File: config.mk
export PLATFORM = asap7
export DESIGN_NAME = pixel_scan_readout
export DESIGN_NICKNAME = d
export VERILOG_FILES = /design/src/rtl/pixel_scan_pkg.sv /design/src/rtl/pixel_readout_fifo.sv /design/src/rtl/pixel_scan_readout.sv
export SDC_FILE = /design/constraint.sdc
export NUM_CORES = 1
export LEC_CHECK = 0
export BUFFER_PORTS_ARGS = -buffer_cell BUFx2_ASAP7_75t_R
export CAP_MARGIN = 10
export CORE_UTILIZATION = 35
export CORNER = TC
export CTS_BUF_LIST = BUFx16f_ASAP7_75t_R
export DETAILED_ROUTE_END_ITERATION = 12
export GPL_TIMING_DRIVEN = 1
export PLACE_DENSITY = 0.53
export SLEW_MARGIN = 20
export SYNTH_ARGS = -nofsm -noshare
export SYNTH_HDL_FRONTEND = slang
export SYNTH_SLANG_ARGS = --single-unit
export TNS_END_PERCENT = 100
File: constraint.sdc
# times in ps, capacitances in fF
create_clock -name clk_s -period 420 [get_ports clk_s]
set_clock_uncertainty 5 [all_clocks]
set_input_delay 21 -clock clk_s [delete_from_list [all_inputs] [get_ports clk_s]]
set_output_delay 21 -clock clk_s [all_outputs]
set_load 2 [all_outputs]
File: src/rtl/pixel_scan_pkg.sv
// Shared definitions for the pixel digital scan: default geometry, FSM states, out_data layout.
// Also imported by the scanner and the packer so that all three agree on field placement.
package pixel_scan_pkg;

    localparam int unsigned ROW_DEF        = 400;
    localparam int unsigned COLUMN_DEF     = 32;
    localparam int unsigned DATA_W_DEF     = 8;
    localparam int unsigned FIFO_DEPTH_DEF = 16;
    localparam int unsigned RowWDef        = $clog2(ROW_DEF);
    localparam int unsigned ColWDef        = $clog2(COLUMN_DEF);

    typedef enum logic [1:0] {
        StIdle    = 2'd0,
        StWaitMk  = 2'd1,
        StCapture = 2'd2
    } scan_state_e;

    // out_data layout is {row, col, data}, data in the LSBs
    localparam int unsigned DataLsb = 0;

    function automatic int unsigned col_lsb(input int unsigned data_w);
        return data_w;
    endfunction

    function automatic int unsigned row_lsb(input int unsigned data_w, input int unsigned col_w);
        return data_w + col_w;
    endfunction

endpackage

File: src/rtl/pixel_readout_fifo.sv
// Synchronous FIFO with a registered head word: data_o/valid_o come straight from flops.
// Simultaneous push and pop on a full FIFO are both accepted.
module pixel_readout_fifo #(
    parameter int unsigned DEPTH = 16,
    parameter int unsigned WIDTH = 8
) (
    input  logic             clk_i,
    input  logic             rst_ni,
    input  logic             push_i,
    input  logic [WIDTH-1:0] data_i,
    input  logic             ready_i,
    output logic             full_o,
    output logic             valid_o,
    output logic [WIDTH-1:0] data_o
);

    localparam int unsigned PtrW = $clog2(DEPTH);
    localparam int unsigned CntW = $clog2(DEPTH + 1);

    logic [WIDTH-1:0] mem_q [DEPTH];
    logic [PtrW-1:0]  rd_ptr_q, rd_ptr_d;
    logic [PtrW-1:0]  wr_ptr_q, wr_ptr_d;
    logic [CntW-1:0]  count_q, count_d;
    logic             valid_q;
    logic [WIDTH-1:0] head_q, head_d;
    logic             pop;
    logic             push_ok;

    assign full_o  = (count_q == CntW'(DEPTH));
    assign pop     = valid_q & ready_i;
    assign push_ok = push_i & (~full_o | pop);
    assign valid_o = valid_q;
    assign data_o  = head_q;

    // Pointer/count update and selection of the word that becomes the head next cycle
    always_comb begin
        rd_ptr_d = rd_ptr_q;
        wr_ptr_d = wr_ptr_q;
        count_d  = count_q;
        head_d   = '0;
        if (pop) begin
            rd_ptr_d = rd_ptr_q + PtrW'(1);
        end
        if (push_ok) begin
            wr_ptr_d = wr_ptr_q + PtrW'(1);
        end
        if (push_ok && !pop) begin
            count_d = count_q + CntW'(1);
        end else if (!push_ok && pop) begin
            count_d = count_q - CntW'(1);
        end
        // The word being written is the new head only when it lands where the read pointer goes
        if (count_d != '0) begin
            if (push_ok && (rd_ptr_d == wr_ptr_q)) begin
                head_d = data_i;
            end else begin
                head_d = mem_q[rd_ptr_d];
            end
        end
    end

    // Storage array, no reset needed
    always_ff @(posedge clk_i) begin
        if (push_ok) begin
            mem_q[wr_ptr_q] <= data_i;
        end
    end

    // Pointers, occupancy and registered head
    always_ff @(posedge clk_i or negedge rst_ni) begin
        if (!rst_ni) begin
            rd_ptr_q <= '0;
            wr_ptr_q <= '0;
            count_q  <= '0;
            valid_q  <= 1'b0;
            head_q   <= '0;
        end else begin
            rd_ptr_q <= rd_ptr_d;
            wr_ptr_q <= wr_ptr_d;
            count_q  <= count_d;
            valid_q  <= (count_d != '0);
            head_q   <= head_d;
        end
    end

endmodule

File: src/rtl/pixel_scan_readout.sv
// Receive side of the pixel digital scan: tags each returned sample with its (row,col),
// re-aligns on the frame marker and buffers words for the packer.
// Build option: PIXEL_READOUT_HITONLY_EN drops zero-valued samples (zero suppression).
module pixel_scan_readout
    import pixel_scan_pkg::*;
#(
    parameter int unsigned ROW        = ROW_DEF,
    parameter int unsigned COLUMN     = COLUMN_DEF,
    parameter int unsigned DATA_W     = DATA_W_DEF,
    parameter int unsigned FIFO_DEPTH = FIFO_DEPTH_DEF
) (
    input  logic                                            clk_s,
    input  logic                                            rst_n_s,
    input  logic                                            enable_s,
    input  logic                                            speak_s,
    input  logic                                            marker_a,
    input  logic [DATA_W-1:0]                               pix_data,
    output logic                                            out_valid,
    input  logic                                            out_ready,
    output logic [$clog2(ROW)+$clog2(COLUMN)+DATA_W-1:0]    out_data,
    output logic                                            frame_start,
    output logic                                            frame_done,
    output logic                                            overflow,
    output logic                                            sync_err
);

    localparam int unsigned RowW   = $clog2(ROW);
    localparam int unsigned ColW   = $clog2(COLUMN);
    localparam int unsigned OutW   = RowW + ColW + DATA_W;
    localparam int unsigned ColLsb = col_lsb(DATA_W);
    localparam int unsigned RowLsb = row_lsb(DATA_W, ColW);

    logic [2:0]      mk_sync_q;
    logic            mk_rise;
    scan_state_e     state_q;
    logic [RowW-1:0] row_q, samp_row, row_nxt;
    logic [ColW-1:0] col_q, samp_col, col_nxt;
    logic            at_origin;
    logic            sample;
    logic            last_row, last_col;
    logic            push_req;
    logic            fifo_full;
    logic            drop;
    logic [OutW-1:0] push_word;
    logic            frame_start_q, frame_done_q, overflow_q, sync_err_q;

    // Two-flop synchroniser for the marker plus one history flop for edge detection
    always_ff @(posedge clk_s or negedge rst_n_s) begin
        if (!rst_n_s) begin
            mk_sync_q <= '0;
        end else begin
            mk_sync_q <= {mk_sync_q[1:0], marker_a};
        end
    end

    assign mk_rise   = mk_sync_q[1] & ~mk_sync_q[2];
    assign at_origin = (row_q == '0) && (col_q == '0);
    assign sample    = (state_q == StCapture) && enable_s && speak_s;

    // A marker in the same cycle as a strobe re-addresses that sample to (0,0)
    assign samp_row  = mk_rise ? '0 : row_q;
    assign samp_col  = mk_rise ? '0 : col_q;
    assign last_col  = (samp_col == ColW'(COLUMN - 1));
    assign last_row  = (samp_row == RowW'(ROW - 1));

    // Raster-order successor of the sampled address
    always_comb begin
        col_nxt = samp_col + ColW'(1);
        row_nxt = samp_row;
        if (last_col) begin
            col_nxt = '0;
            row_nxt = last_row ? '0 : samp_row + RowW'(1);
        end
    end

    // Pack the tagged word
    always_comb begin
        push_word                     = '0;
        push_word[DataLsb +: DATA_W]  = pix_data;
        push_word[ColLsb +: ColW]     = samp_col;
        push_word[RowLsb +: RowW]     = samp_row;
    end

`ifdef PIXEL_READOUT_HITONLY_EN
    assign push_req = sample && (pix_data != '0);
`else
    assign push_req = sample;
`endif

    // Only a push that the FIFO cannot take this cycle counts as a drop
    assign drop = push_req & fifo_full & ~(out_valid & out_ready);

    // Scan FSM with address counters and registered status flags
    always_ff @(posedge clk_s or negedge rst_n_s) begin
        if (!rst_n_s) begin
            state_q       <= StIdle;
            row_q         <= '0;
            col_q         <= '0;
            frame_start_q <= 1'b0;
            frame_done_q  <= 1'b0;
            overflow_q    <= 1'b0;
            sync_err_q    <= 1'b0;
        end else begin
            frame_start_q <= 1'b0;
            frame_done_q  <= 1'b0;
            if (!enable_s) begin
                state_q    <= StIdle;
                overflow_q <= 1'b0;
                sync_err_q <= 1'b0;
            end else begin
                case (state_q)
                    StIdle: begin
                        state_q <= StWaitMk;
                    end
                    StWaitMk: begin
                        if (mk_rise) begin
                            state_q <= StCapture;
                            row_q   <= '0;
                            col_q   <= '0;
                        end
                    end
                    StCapture: begin
                        if (mk_rise && !at_origin) begin
                            sync_err_q <= 1'b1;
                        end
                        if (speak_s) begin
                            row_q         <= row_nxt;
                            col_q         <= col_nxt;
                            frame_start_q <= (samp_row == '0) && (samp_col == '0);
                            frame_done_q  <= last_row && last_col;
                        end else if (mk_rise) begin
                            row_q <= '0;
                            col_q <= '0;
                        end
                        if (drop) begin
                            overflow_q <= 1'b1;
                        end
                    end
                    default: begin
                        state_q <= StIdle;
                    end
                endcase
            end
        end
    end

    assign frame_start = frame_start_q;
    assign frame_done  = frame_done_q;
    assign overflow    = overflow_q;
    assign sync_err    = sync_err_q;

    pixel_readout_fifo #(
        .DEPTH (FIFO_DEPTH),
        .WIDTH (OutW)
    ) u_fifo (
        .clk_i   (clk_s),
        .rst_ni  (rst_n_s),
        .push_i  (push_req),
        .data_i  (push_word),
        .ready_i (out_ready),
        .full_o  (fifo_full),
        .valid_o (out_valid),
        .data_o  (out_data)
    );

endmodule

==> results.md, run 1 <==
GRT:
- The highest-utilization routing layer at the global route stage is M2.
- In the global route stage, M4 resource usage came out at 1.45%.
- In the global route stage, M2 resource usage came out at 23.5%.
- Across every metal layer, demand over resource in global routing totals 9.35%.
- The global route total overflow is 0.
- Entering global routing, the biggest net connects 81 pins.
- The first-pass GRT wire length is 12.3 mm.
- For this run, global-route usage on M3 was measured as 19.3%.
- The number of global-route vias before repair is 20,900.

Synth:
- In this run, synthesis produced a sequential element count of 411.
- The share of synthesized area occupied by flip-flops and latches is 38.8%.
- The largest total area in the synthesized netlist belongs to DFFHQNx1_ASAP7_75t_R.
- The mean instance size in the synthesized netlist is 0.126 um^2.
- Ranked by total cell area, the synthesized netlist is headed by DFFHQNx1_ASAP7_75t_R 32%, NAND2x1_ASAP7_75t_R 11%, OA21x2_ASAP7_75t_R 7.4%.
- The cell count after synthesis came out at 2,553.
- The area of the mapped netlist is 322 um^2.
- The area fraction of the dominant cell type after synthesis is 31.9%.
- The number of different library cells in the post-synthesis netlist is 39.
- For this run, the number of Yosys warnings is 1.

Clock network:
- The clock-pin slew of the registers on the worst-case setup and hold paths is 17 ps.
- The cell sitting at the root of the clock tree is a BUFx16f_ASAP7_75t_R.
- The TritonCTS buffer count is 24.
- The clock sink total is 411.
- The maximum clock insertion buffer count is 3.
- The H-tree depth is 1.
- TritonCTS built the clock tree.
- The clock reaches the later pin of the worst-skew pair after 80 ps.

Timing:
- For the pin with the worst max-slew slack, the measured transition is 174 ps.
- In this run the tightest slew margin relative to its limit is 45.6%.
- The number of failing hold endpoints at the final stage is 0.
- The top achievable clock speed is 2.43 GHz.
- Setup repair after global routing left no endpoint under its margin.
- The worst path setup slack after routing is 8.90 ps.
- For the final routed database, the setup TNS stands at 0 ps.
- Setup violations remaining at the end of the flow were counted as 0.
- The smallest clock period supported by the final layout is computed as 411 ps.
- The worst hold slack across all endpoints is 4.10 ps.
- The max-slew violation total from the final report is 0.
- The period utilization is 97.9%.

Critical path:
- The critical path arrival is 477 ps.
- Along the worst path, the maximum fanout reaches 25.
- The slowest stage of the critical path belongs to the cell DFFASRHQNx1_ASAP7_75t_R.
- The kind of end point of the critical path is a register.
- In this design, the critical path's most frequently occurring cell is OA211x2_ASAP7_75t_R.
- STA classifies the critical path startpoint as a register.
- The type of the setup path with the least slack is reg -> reg.
- On the critical path the largest part of the delay comes from compound AO/OA/AOI/OAI gates.
- The worst register-to-register path has a setup slack of 9 ps.
- The delay contributed by the slowest stage of the critical path is 67 ps.
- Counting buffers and inverters, the worst setup path is 9 cells deep.
- Together, buffers and inverters on the worst path number 3.
- The signal on the critical path passes through BUFx10, INVx2, AND3x1, BUFx3, OA211x2, OR5x1, OA211x2, OA21x2, OA211x2.
- The worst register-to-register path has a depth of 9.
- The endpoint required time on the critical path is 486 ps.

Layout:
- The number of antenna diodes is 0.
- In the final design database the tool counted 2,607 nets.
- The synthesis-to-finish area growth is 6.41%.
- Cells with a size suffix above 1 make up 28.9% of the layout.
- Measured on the finished design, the core utilization comes to 37.4%.
- The filler cell count is 4,307.

Placement:
- The wire-length estimate of the detail-placed layout is 5.35 mm.
- At the end of routability-driven placement, the weighted congestion stood at 0.576.
- The setup slack after placement is 3.70 ps.
- In this run the tool buffered the top-level ports with 40 buffer cells.

Floorplan:
- The floorplan step defined a die boundary enclosing 1050 um^2.
- The horizontal die dimension is 32.3 um.
- The core box area is 916 um^2.
- During I/O placement, the number of pins put on the boundary was 41.
- The floorplan row count is 112.
- For this configuration, the core starts out at a cell density of 35.2%.
- The height of the chip is 32.3 um.

Drt:
- The number of search-and-repair iterations in the first detailed-routing pass is 4.
- The total routed wire length on the M2 layer is 3.48 mm.
- In this run the remaining antenna-violating nets after routing total 0.
- The number of vias per cell is 8.24.
- The DRC violation count after routing is 0.
- For this block, the routed nets add up to 8.36 mm of wire.
- The via count is 23,800.
- The detail-routed net length per standard cell is 2.89 um.
- The routed length on M3 is 4.06 mm.
- The routed design uses 738 um of M4 wire.
- After the first detailed-routing iteration, the DRC count stood at 621.

Power and ir drop:
- The highest ir drop seen on vdd is 5560 uV.
- The leakage power of the design is 0.293 uW.
- The power density over the cells is 12,500 nW/um^2.

Run:
- Across the run, the number of max-cap violations was 0.

Run status:
- The run finished with clean final reports.

Min path:
- The min-delay analysis places its worst path in the category in -> async.
## through the flow
stage / power, uW / area (um^2) / instances
after floorplan: 3080 / 325 / 2611
after global placement: 3420 / 330 / 2808
after detailed placement: 3430 / 330 / 2808
after CTS: 4270 / 342 / 2891
after global routing: 4400 / 343 / 2891
final: 4280 / 343 / 2891
## what timing repair did
| action | CTS | global route |
|---|---|---|
| gates resized for setup | 1 | 6 |
| cloned | 1 | 0 |
| endpoints found under the hold margin | 174 | 0 |
| setup buffers | 1 | 0 |
| hold buffers | 38 | 0 |
| setup endpoints to repair | 2 | 5 |
## synth_stat cells (all sizes together)
master and count:
AO32 33, OA31 1, AND4 9, AO222 1, XOR2 2, AOI21 16, NAND2 405, BUF 231
AO221 17, AND3 18, OR4 23, AOI211 2, AO211 1, AND5 6, OAI21 28, DFFHQN 352
XNOR2 16, TIEHI 1, AO33 7, OA21 233, DFFASRHQN 59, AO21 229, OAI22 76, NOR3 2
OR3 89, AND2 40, OR5 29, OA211 179, OA22 9, OR2 17, NOR2 195, OA222 14
INV 213
## worst paths after layout
kind                                         startpoint                     endpoint
setup / recovery           u_fifo.rd_ptr_q[1]$_DFF_PN0_  u_fifo.data_o[13]$_DFF_PN0_
hold / removal                                  rst_n_s         row_q[5]$_DFFE_PN0P_
setup reg to reg           u_fifo.rd_ptr_q[1]$_DFF_PN0_  u_fifo.data_o[13]$_DFF_PN0_
hold reg to reg                  mk_sync_q[0]$_DFF_PN0_       mk_sync_q[1]$_DFF_PN0_
max in group asynchronous                       rst_n_s         row_q[0]$_DFFE_PN0P_
min in group clk_s                              speak_s         col_q[0]$_DFFE_PN0P_
## where the power goes
part,switching (uW),internal [uW]
Combinational,1010,982
Clock,423,421
Sequential,130,1320
Total,1560,2720
## final cells by class
| cell class | instances | area, um^2 | area share [%] |
|---|---|---|---|
| clock buffer | 25 | 8.02 | 2.34 |
| clock inverter | 18 | 1.05 | 0.306 |
| inverter | 213 | 9.45 | 2.76 |
| multi-input combinational | 1698 | 171 | 49.8 |
| sequential | 411 | 125 | 36.5 |
| tap | 281 | 8.19 | 2.39 |
| tie | 59 | 2.58 | 0.753 |
| timing repair buffer | 186 | 17.7 | 5.16 |
## tightest hold or removal path: stages
cell	delay (ps)
BUFx2_ASAP7_75t_R	13
BUFx2_ASAP7_75t_R	15
BUFx2_ASAP7_75t_R	21
BUFx3_ASAP7_75t_R	52
## sequential cells by signal (all words and copies together) (netlist names)
signal	cells
u_fifo.rd_ptr_q	4
u_fifo.count_q	5
col_q	5
u_fifo.data_o	22
row_q	9
frame_start	1
overflow	1
u_fifo.wr_ptr_q	4
state_q	2
u_fifo.mem_q	352
mk_sync_q	3
sync_err	1
frame_done	1
u_fifo.valid_o	1
## per-layer routing
| metal | vias to the layer above | part of all wire, % |
|---|---|---|
| M4 | 88 | 8.8 |
| M6 | 0 | 0 |
| M7 | - | 0 |
| M5 | 0 | 1.1 |
| M1 | 8810 | - |
| M2 | 13500 | 42 |
| M3 | 1395 | 48 |
## placed cells by master, fill, tap and decap left out, types with 23 or more instances in the layout
cell type / instances
NAND2x1_ASAP7_75t_R: 404
OA21x2_ASAP7_75t_R: 234
OAI22x1_ASAP7_75t_R: 76
BUFx2_ASAP7_75t_R: 78
DFFASRHQNx1_ASAP7_75t_R: 59
NOR2x1_ASAP7_75t_R: 195
BUFx6f_ASAP7_75t_R: 32
OA211x2_ASAP7_75t_R: 179
TIEHIx1_ASAP7_75t_R: 59
DFFHQNx1_ASAP7_75t_R: 352
OR3x1_ASAP7_75t_R: 89
INVx1_ASAP7_75t_R: 212
AO32x1_ASAP7_75t_R: 33
BUFx16f_ASAP7_75t_R: 25
AND2x2_ASAP7_75t_R: 39
BUFx3_ASAP7_75t_R: 70
OR5x1_ASAP7_75t_R: 29
OAI21x1_ASAP7_75t_R: 28
AO21x1_ASAP7_75t_R: 229
OR4x1_ASAP7_75t_R: 23
## kinds of logic after synthesis
group	Yosys count	synth area share, %
AOI/OAI and AO/OA	846	28.9
and+or+nand+nor	833	23.2
buffers and inverters	444	8.22
DFF	411	38.8
xor gates and xnor gates	18	0.896
other	1	0.0136
Note: power is estimated with default switching activity, not from simulation.
==> run 2, diff against run 1 <==
--- a/config.mk
+++ b/config.mk
@@ -16,5 +16,7 @@
 export SLEW_MARGIN = 20
 export SYNTH_ARGS = -nofsm -noshare
 export SYNTH_HDL_FRONTEND = slang
+export SYNTH_HIERARCHICAL = 1
+export SYNTH_MINIMUM_KEEP_SIZE = 0
 export SYNTH_SLANG_ARGS = --single-unit
 export TNS_END_PERCENT = 100
==> run 2 against run 1 <==
  * The run now ends with negative setup slack unresolved
  * Clock power is 3.8% higher
  * Critical path depth stayed put
  * Count of clock-buffer cells in the layout is 1 higher
  * Fmax decreased by 6.6%
==> results.md, run 2 <==
Run status:
- The flow ran to the end, but the final reports show violations.
- The checks that failed: negative setup slack.

Floorplan:
- The core box area is 919 um^2 (+0.36%).
- The overall die area is 1050 um^2 (+0.78%).
- The horizontal die dimension is 32.5 um (+0.39%).
- The height of the chip was 32.5 um (+0.39%).
- The effective utilization at floorplan is 35.3% (+0.17 points).
- The floorplan row count is 112 (unchanged).
- The number of top-level pins is 41 (unchanged).

Drt:
- The number of antenna-violating nets in the routed design is 0 (unchanged).
- The overall routed net length is 8.56 mm (+2.3%).
- The total routed wire length on the M2 layer is 3.55 mm (+2.2%).
- The DRC marker count from the first detailed-route iteration is 522 (-16%).
- The M4 layer wire length in the routed design came to 655 um (-11%).
- The number of vias per cell is 8.08 (-1.9%).
- The number of search-and-repair iterations in the first detailed-routing pass was 5 (+1).
- The via count came to 23,900 (+0.39%).
- The routed length on M3 is 4.23 mm (+4.3%).
- The DRC violation count after routing is 0 (unchanged).
- The detail-routed net length per standard cell was 2.89 um (about the same).

Critical path:
- In this run the critical register-to-register path is launched from u_fifo/rd_ptr_q[0]$_DFF_PN0_.
- The critical path arrival is 503 ps (+26 ps).
- The type of the setup path with the least slack is reg -> reg.
- The number of buffers and inverters on the critical path is 3 (unchanged).
- The cell family contributing the most delay on the critical path is simple AND/OR/NAND/NOR gates.
- The length in cells of the worst reg-to-reg path came to 9 (unchanged).
- Traced cell by cell, the critical path runs through BUFx6f, BUFx16f, NAND2x2, BUFx6f, OAI22x1, OR3x1, AO33x2, OR3x1, OA211x2.
- The endpoint required time on the critical path is 483 ps (-3 ps).
- The type of origin of the critical path is a register.
- The critical path's slowest cell is DFFASRHQNx1_ASAP7_75t_R.
- In this run the critical register-to-register path is captured at u_fifo/data_o[15]$_DFF_PN0_.
- The setup slack of the worst register-to-register path is -20 ps (-29 ps).
- The kind of end point of the critical path is a register.
- The highest fanout seen on the critical path came to 65 (+160%).
- The delay contributed by the slowest stage of the critical path is 69 ps (+3 ps).

Power and ir drop:
- The power density over the cells is 13,600 nW/um^2 (+9.1%).
- The highest ir drop seen on vdd is 8610 uV (+55%).
- The relative contribution of sequential cells to total power came to 29.8% (-4.0 points).
- The combinational cell fraction of total power was 51.7% (+5.2 points).
- The clock network power share is 18.5% (-1.2 points).
- The leakage power of the design came to 0.308 uW (+5.3%).
- The switching power is 1760 uW (+13%).
- The internal power came to 2970 uW (+9.3%).
- The switching part of the total is 37.2% (+0.73 points).

Layout:
- The layout cell share with drive strength beyond 1 was 24.6% (-4.3 points).
- In the layout the commonest cells are 352 x DFFHQNx1_ASAP7_75t_R, 306 x AO21x1_ASAP7_75t_R, 299 x NOR2x1_ASAP7_75t_R.
- The leading cell type in the layout, fill and taps excluded is DFFHQNx1_ASAP7_75t_R.
- The number of antenna diodes is 0 (unchanged).
- The number of nets in the layout was 2,672 (+2.5%).
- The footprint of the flip-flops and latches is 125 um^2 (unchanged).
- The flip-flop count of the largest register, all copies and words added is 352 (unchanged).
- The filler cell count came to 4,457 (+3.5%).
- The post-layout utilization of the core was 37.8% (+0.37 points).
- The area of the multi-input gates was 170 um^2 (-0.56%).
- The register with the highest flop count is u_fifo/mem_q.
- The synthesis-to-finish area growth is 6.96%.

Synth:
- The cell with the most instances after synthesis is DFFHQNx1_ASAP7_75t_R.
- The mean instance size in the synthesized netlist is 0.125 um^2 (-1.1%).
- Sorting the synthesized cells by how often they occur yields 352 x DFFHQNx1_ASAP7_75t_R, 306 x AO21x1_ASAP7_75t_R, 300 x NOR2x1_ASAP7_75t_R, 284 x INVx1_ASAP7_75t_R, 254 x NAND2x1_ASAP7_75t_R.
- Sorting the synthesized cells by area gives the leading types as DFFHQNx1_ASAP7_75t_R 32%, AO21x1_ASAP7_75t_R 8.2%, OA211x2_ASAP7_75t_R 8.2%.
- The number of synthesized register bits is 411 (unchanged).
- The number of different library cells in the post-synthesis netlist is 44 (+13%).
- The synthesized design spends more area on one cell type than any other, namely DFFHQNx1_ASAP7_75t_R.
- The area fraction of the dominant cell type after synthesis is 31.6% (-0.26 points).
- The synthesized instance count is 2,604 (+2.0%).
- The post-synthesis async set-or-reset flop share is 14.4% (unchanged).
- The synthesis warning total came to 33 (+32).
- The most used flip-flop cell after synthesis is DFFHQNx1_ASAP7_75t_R.
- The area of the mapped netlist came to 325 um^2 (+0.83%).
- The share of synthesized area occupied by flip-flops and latches was 38.5% (-0.32 points).

Clock network:
- The clock tree from TritonCTS is built.
- The TritonCTS buffer count is 25 (+4.2%).
- The clock-pin slew of the registers on the worst-case setup and hold paths came to 17 ps (about the same).
- The maximum clock insertion buffer count was 3 (unchanged).
- The worst-skew pair later-pin latency came to 80 ps (about the same).
- The clock root buffer is BUFx16f_ASAP7_75t_R.
- The H-tree depth is 1 (unchanged).
- The clock sink total is 411 (unchanged).

Timing:
- The slew at the pin closest to its max-slew limit came to 218 ps (+43.7 ps).
- The top achievable clock speed is 2.27 GHz (-6.6%).
- Setup repair after global routing could not meet its margin everywhere.
- The max-slew violation total from the final report is 0 (unchanged).
- The headroom to the max-slew limit is 32.0% (-14 points).
- The time the worst path needs with I/O delays and setup is 440 ps (+29.0 ps).
- The number of failing hold endpoints at the final stage is 0 (unchanged).
- The final setup violation count is 18 (+18).
- The worst path setup slack after routing is -20.1 ps (-29.0 ps).
- The period utilization is 105% (+6.9 points).

Placement:
- The setup slack after placement is 10.6 ps (+6.94 ps).
- The placer's final routability congestion estimate is 0.560 (-2.9%).
- The HPWL after detailed placement is 5.28 mm (-1.2%).
- The number of buffer cells added on primary ports was 40 (unchanged).

Min path:
- The hold path startpoint is pix_data[7].
- The end point of the most critical hold path is u_fifo/mem_q[0][7]$_DFFE_PP_.
- The depth of the worst hold-timing path is 4.
- The class of the tightest hold or removal check is in -> reg.

GRT:
- The global route total overflow is 0 (unchanged).
- The first-pass GRT wire length is 12.5 mm (+1.4%).
- The number of global-route vias before repair is 21,000 (+0.35%).
- The overall fraction of global-route tracks in use is 9.54% (+0.19 points).
- The maximum number of pins on one net before global-route repair came to 98 (+21%).

Run:
- The number of max-capacitance violations reported is 0 (unchanged).
==> run 2: cell types whose count changed after synthesis, sizes merged, moves of 58 or more <==
cell,before,now
INV,213,289
OR3,89,147
AO21,229,307
NOR2,195,300
OA21,233,110
NAND2,405,256
==> run 2: cell type report <==
cell class                      instances  share of cell area, %
Clock buffer                           26                   2.40
Clock inverter                         20                  0.369
Inverter                              289                   3.68
Multi-Input combinational cell       1678                   48.9
Sequential cell                       411                   36.0
Tap cell                              281                   2.36
Tie cell                               59                  0.743
Timing Repair Buffer                  194                   5.57
==> run 2: kinds of logic (layout without fill, tap and decap cells) <==
| family | count (synthesis) | in the layout | share of synthesized area, % |
|---|---|---|---|
| simple gates | 813 | 813 | 22.4 |
| xor+xnor | 22 | 22 | 1.10 |
| buf+inv | 513 | 529 | 9.23 |
| compound gates | 843 | 843 | 28.7 |
| other cells | 2 | 59 | 0.0269 |
| flops | 411 | 411 | 38.5 |
==> run 2: worst max-delay path by stage <==
stage                                            start                          end  slack (ps)  cells after the start
final                     u_fifo/rd_ptr_q[0]$_DFF_PN0_  u_fifo/data_o[15]$_DFF_PN0_         -20                      9
after global placement          state_q[0]$_DFFE_PN0P_  u_fifo/data_o[11]$_DFF_PN0_          10                     11
after floorplan                 state_q[0]$_DFFE_PN0P_  u_fifo/data_o[10]$_DFF_PN0_           2                     11
after detailed placement        state_q[0]$_DFFE_PN0P_   u_fifo/data_o[6]$_DFF_PN0_          11                     11
after global routing      u_fifo/rd_ptr_q[0]$_DFF_PN0_  u_fifo/data_o[19]$_DFF_PN0_          -3                      9
after CTS                       state_q[0]$_DFFE_PN0P_  u_fifo/data_o[11]$_DFF_PN0_           2                     11
==> run 2: routing by layer <==
layer	up-vias	track usage [%]
M5	2	1.00
M1	8971	-
M4	93	1.47
M3	1251	19.9
M2	13600	23.7
M6	0	0
M7	-	0
==> run 2: per-stage QoR <==
stage / power (uW) / cells / cell area, um^2 / setup TNS (ps) / hold WS (ps)
after floorplan: 3420 / 2661 / 327 / 0 / -5.16
after global placement: 3830 / 2863 / 333 / 0 / 21.5
after detailed placement: 3840 / 2863 / 333 / 0 / 21.5
after CTS: 4700 / 2949 / 346 / 0 / 1.04
after global routing: 4870 / 2958 / 347 / -11.4 / 3.49
final: 4730 / 2958 / 347 / -164 / 6.68
==> run 2: timing repair <==
item | in CTS | in global routing
resized for setup | 0 | 13
endpoints found under the hold margin | 152 | 0
setup buffers | 0 | 9
endpoints found under the setup margin | 0 | 22
hold buffers | 40 | 0
==> run 2: power by group through the flow <==
stage / clock network [uW] / logic [uW] / registers (uW)
final: 876 / 2450 / 1410
after global routing: 923 / 2540 / 1410
after CTS: 888 / 2400 / 1410
after detailed placement: 0 / 2390 / 1440
after global placement: 0 / 2390 / 1440
after floorplan: 0 / 2010 / 1410
==> run 2: worst register-to-register path: stages (launching register included) <==
cell                     delay, ps
DFFASRHQNx1_ASAP7_75t_R         69
BUFx6f_ASAP7_75t_R              29
BUFx16f_ASAP7_75t_R             24
NAND2x2_ASAP7_75t_R            116
BUFx6f_ASAP7_75t_R              32
OAI22x1_ASAP7_75t_R             14
OR3x1_ASAP7_75t_R               30
AO33x2_ASAP7_75t_R              44
OR3x1_ASAP7_75t_R               30
OA211x2_ASAP7_75t_R             35
==> run 3, diff against run 2 <==
--- a/config.mk
+++ b/config.mk
@@ -5,6 +5,7 @@
 export SDC_FILE = /design/constraint.sdc
 export NUM_CORES = 1
 export LEC_CHECK = 0
+export ABC_AREA = 1
 export BUFFER_PORTS_ARGS = -buffer_cell BUFx2_ASAP7_75t_R
 export CAP_MARGIN = 10
 export CORE_UTILIZATION = 35
==> run 3 against run 2 <==
  * Via count decreased by 8.8%
  * Fmax grew 6.4%
  * Synthesized cell count fell by 3.9%
  * Area after synthesis fell by 1.2%
  * The run now ends clean
  * Critical path type unchanged
  * Die area down 1.1%
  * Sequential power down 5%
  * Utilization is 0.37 points higher
  * Non-clock buffer count is 8 lower
  * Critical endpoint is now u_fifo/data_o[5]$_DFF_PN0_
  * Wire length down 6.7%
  * Worst setup slack better by 26 ps
==> results.md, run 3 <==
Floorplan:
- The overall die area is 1040 um^2 (-1.1%).
- The number of top-level pins was 41 (unchanged).
- The core box area is 906 um^2 (-1.4%).
- The floorplan row count is 111 (-0.89%).
- The height of the chip came to 32.3 um (-0.55%).
- The effective utilization at floorplan is 35.4% (+0.091 points).
- The horizontal die dimension came to 32.3 um (-0.55%).

Drt:
- The overall routed net length is 7.98 mm (-6.7%).
- The detail-routed net length per standard cell is 2.78 um (-4.1%).
- The number of search-and-repair iterations in the first detailed-routing pass was 5 (unchanged).
- The DRC marker count from the first detailed-route iteration is 320 (-39%).
- The number of vias per cell is 7.58 (-6.2%).
- The via count is 21,800 (-8.8%).
- The number of antenna-violating nets in the routed design was 0 (unchanged).
- The DRC violation count after routing was 0 (unchanged).

Synth:
- The mean instance size in the synthesized netlist is 0.128 um^2 (+2.8%).
- The adder and majority gate portion of the synthesized area was 0% (unchanged).
- The synthesized instance count came to 2,503 (-3.9%).
- The area fraction in compound gates after synthesis is 30.6% (+1.8 points).
- The area of the mapped netlist was 321 um^2 (-1.2%).
- The most used flip-flop cell after synthesis is DFFHQNx1_ASAP7_75t_R.
- The number of synthesized register bits is 411 (unchanged).
- The xor/xnor share of the synthesized area came to 0.859% (-0.25 points).
- The synthesis warning total is 33 (unchanged).
- Yosys attributes the largest share of cell area to DFFHQNx1_ASAP7_75t_R 32%, NOR2x1_ASAP7_75t_R 9.6%, AOI21x1_ASAP7_75t_R 9.4%.
- Sorting the synthesized cells by how often they occur yields 352 x DFFHQNx1_ASAP7_75t_R, 351 x NOR2x1_ASAP7_75t_R, 320 x NAND2x1_ASAP7_75t_R, 259 x AOI21x1_ASAP7_75t_R, 227 x INVx1_ASAP7_75t_R.
- The number of different library cells in the post-synthesis netlist came to 39 (-11%).
- The share of synthesized area occupied by flip-flops and latches was 38.9% (+0.45 points).
- The cell with the most instances after synthesis is DFFHQNx1_ASAP7_75t_R.
- The post-synthesis async set-or-reset flop share came to 14.4% (unchanged).
- The area fraction of the dominant cell type after synthesis is 32.0% (+0.37 points).
- The share of synthesized cell area in and, or, nand and nor gates was 21.5% (-0.90 points).
- The combinational family with the most area after synthesis is compound AO/OA/AOI/OAI gates.
- The synthesized design spends more area on one cell type than any other, namely DFFHQNx1_ASAP7_75t_R.

Power and ir drop:
- The switching part of the total is 44.9% (+7.7 points).
- The leakage power of the design was 0.307 uW (-0.46%).
- The clock network power share is 18.4% (about the same).
- The highest ir drop seen on vdd came to 6710 uV (-22%).
- The switching power came to 2130 uW (+21%).
- The combinational cell fraction of total power is 53.3% (+1.6 points).
- The power density over the cells came to 13,700 nW/um^2 (+0.71%).
- The relative contribution of sequential cells to total power was 28.3% (-1.5 points).
- The internal power was 2620 uW (-12%).

Critical path:
- The critical path arrival came to 464 ps (-39 ps).
- The cell family contributing the most delay on the critical path is simple AND/OR/NAND/NOR gates.
- The critical path's slowest cell is DFFASRHQNx1_ASAP7_75t_R.
- The type of origin of the critical path is a register.
- The setup slack of the worst register-to-register path is 6 ps (+26 ps).
- The endpoint required time on the critical path was 470 ps (-13 ps).
- The type of the setup path with the least slack is reg -> reg.
- In this design, the critical path's most frequently occurring cell is NOR2x1_ASAP7_75t_R.
- The signal on the critical path passes through INVx4, BUFx3, NAND3x2, NAND2x2, BUFx24, NOR2x1, AOI211x1, NOR2x1, NOR2x1, OAI21x1, AOI21x1.
- The number of buffers and inverters on the critical path was 3 (unchanged).
- Following the worst setup path forward leads to its endpoint at u_fifo/data_o[5]$_DFF_PN0_.
- The length in cells of the worst reg-to-reg path is 11 (+2).
- The delay contributed by the slowest stage of the critical path is 72 ps (+3 ps).
- The kind of end point of the critical path is a register.
- The startpoint identified for the worst register-to-register timing path is u_fifo/valid_o$_DFF_PN0_.
- The timing startpoint of the critical path is u_fifo/valid_o$_DFF_PN0_.
- The reg-to-reg critical path endpoint is u_fifo/data_o[5]$_DFF_PN0_.
- The highest fanout seen on the critical path is 54 (-17%).
- The total stage count of the critical path is 11 (+2).

Timing:
- The top achievable clock speed is 2.42 GHz (+6.4%).
- The max-slew violation total from the final report came to 0 (unchanged).
- The number of failing hold endpoints at the final stage was 0 (unchanged).
- The period utilization is 98.5% (-6.3 points).
- The slew at the pin closest to its max-slew limit was 202 ps (-15.6 ps).
- The setup total negative slack was 0 ps (+164 ps).
- The worst path setup slack after routing was 6.24 ps (+26.4 ps).
- Setup repair after global routing left no endpoint under its margin.
- The time the worst path needs with I/O delays and setup is 414 ps (-26.4 ps).
- The final setup violation count was 0 (-18).
- The headroom to the max-slew limit came to 36.9% (+4.9 points).

Layout:
- The layout cell share with drive strength beyond 1 is 19.7% (-4.9 points).
- The final standard cell area without fillers is 346 um^2 (-0.44%).
- The top cell types in the final layout, fill and taps aside, are 352 x DFFHQNx1_ASAP7_75t_R, 351 x NOR2x1_ASAP7_75t_R, 320 x NAND2x1_ASAP7_75t_R.
- The synthesis-to-finish area growth is 7.74%.
- The post-layout utilization of the core is 38.2% (+0.37 points).
- The area of the multi-input gates came to 170 um^2 (+0.24%).
- The flip-flop count of the largest register, all copies and words added is 352 (unchanged).
- The footprint of the flip-flops and latches is 125 um^2 (unchanged).
- The register with the highest flop count is u_fifo/mem_q.
- The filler cell count is 4,349 (-2.4%).
- The number of antenna diodes is 0 (unchanged).
- The number of nets in the layout is 2,595 (-2.9%).
- The leading cell type in the layout, fill and taps excluded is DFFHQNx1_ASAP7_75t_R.

Clock network:
- The H-tree depth is 1 (unchanged).
- The worst-skew pair later-pin latency came to 79 ps (about the same).
- The clock sink total is 411 (unchanged).
- The clock-pin slew of the registers on the worst-case setup and hold paths is 17 ps (about the same).
- The TritonCTS buffer count came to 25 (unchanged).
- The clock root buffer is BUFx16f_ASAP7_75t_R.
- TritonCTS built the clock tree.
- The maximum clock insertion buffer count is 3 (unchanged).

GRT:
- The maximum number of pins on one net before global-route repair came to 90 (-8.2%).
- The number of global-route vias before repair is 19,400 (-7.6%).
- The overall fraction of global-route tracks in use is 9.10% (-0.44 points).
- The first-pass GRT wire length is 11.8 mm (-5.5%).
- The global route total overflow came to 0 (unchanged).

Run:
- The number of max-capacitance violations reported is 0 (unchanged).

Placement:
- The setup slack after placement came to 22.1 ps (+11.5 ps).
- The number of buffer cells added on primary ports came to 40 (unchanged).
- The placer's final routability congestion estimate is 0.553 (-1.1%).
- The area after detailed placement is 332 um^2 (-0.31%).
- The HPWL after detailed placement came to 4.84 mm (-8.5%).

Min path:
- In this run the worst hold path is classified as in -> reg.

Run status:
- The run finished with clean final reports.
## run 3: changes by cell type after synthesis, moves of 66 or more
cell,change
AOI21x1_ASAP7_75t_R,+254
OR3x1_ASAP7_75t_R,-142
AO21x1_ASAP7_75t_R,-115
OA21x2_ASAP7_75t_R,+113
OAI21x1_ASAP7_75t_R,+165
OA211x2_ASAP7_75t_R,-226
OAI22x1_ASAP7_75t_R,-115
NAND2x1_ASAP7_75t_R,+66
## run 3: final cells by class
cell class	instances	share of cell area [%]
multi-input cells	1657	49.2
flip-flops and latches	411	36.1
repair buffers	186	5.49
inverters	241	3.18
clock buffers	26	2.41
well taps	278	2.34
tie cells	59	0.746
clock inverters	18	0.455
## run 3: logic make-up (layout without fill, tap and decap cells)
| logic type | Yosys count | count (layout) |
|---|---|---|
| AND/OR/NAND/NOR | 747 | 747 |
| other | 2 | 59 |
| AO/OA/AOI/OAI | 893 | 893 |
| buffers and inverters | 433 | 471 |
| flip-flops | 411 | 411 |
| XOR/XNOR | 17 | 17 |
## run 3: metal layers
metal	global-route usage (%)	wire length (um)	vias to the layer above
M6	0	0	0
M4	1.05	439	62
M5	0.846	96	0
M2	23.2	3500	12700
M7	0	0	-
M3	18.9	3950	851
M1	-	-	8181
## run 3: worst register-to-register path, stage by stage (launching register included)
cell,delay (ps)
DFFASRHQNx1_ASAP7_75t_R,72
INVx4_ASAP7_75t_R,13
BUFx3_ASAP7_75t_R,29
NAND3x2_ASAP7_75t_R,28
NAND2x2_ASAP7_75t_R,31
BUFx24_ASAP7_75t_R,37
NOR2x1_ASAP7_75t_R,81
AOI211x1_ASAP7_75t_R,27
NOR2x1_ASAP7_75t_R,23
NOR2x1_ASAP7_75t_R,16
OAI21x1_ASAP7_75t_R,14
AOI21x1_ASAP7_75t_R,16
## run 3: how the worst min path moves through the flow
stage                      from                          to  slack (ps)  cells past startpoint
floorplan               rst_n_s        col_q[0]$_DFFE_PN0P_          -5                      0
CTS                 pix_data[3]  u_fifo/data_o[3]$_DFF_PN0_           3                      5
global route        pix_data[7]  u_fifo/data_o[7]$_DFF_PN0_           5                      5
global placement       marker_a      mk_sync_q[0]$_DFF_PN0_          22                      1
finish              pix_data[7]  u_fifo/data_o[7]$_DFF_PN0_           9                      5
detailed placement     marker_a      mk_sync_q[0]$_DFF_PN0_          22                      1
## run 3: metrics by stage
stage          total power (uW)  hold WS [ps]  cells
2_1_floorplan              3460         -5.16   2560
3_3_place_gp               3890          21.6   2789
3_5_place_dp               3900          22.1   2789
4_1_cts                    4760          2.67   2871
5_1_grt                    4930          4.55   2876
6_report                   4740          9.12   2876
## run 3: power by group through the flow
stage | registers [uW] | logic, uW | clock network (uW)
after floorplan | 1360 | 2100 | 0
final | 1340 | 2530 | 873
after CTS | 1350 | 2530 | 882
after global routing | 1350 | 2660 | 916
after global placement | 1380 | 2510 | 0
after detailed placement | 1380 | 2510 | 0
## run 3: repair_timing
action	CTS	global route
endpoints found under the hold margin	130	0
hold buffers	38	0
setup endpoints to repair	0	11
resized for setup	0	4
setup buffers	0	5
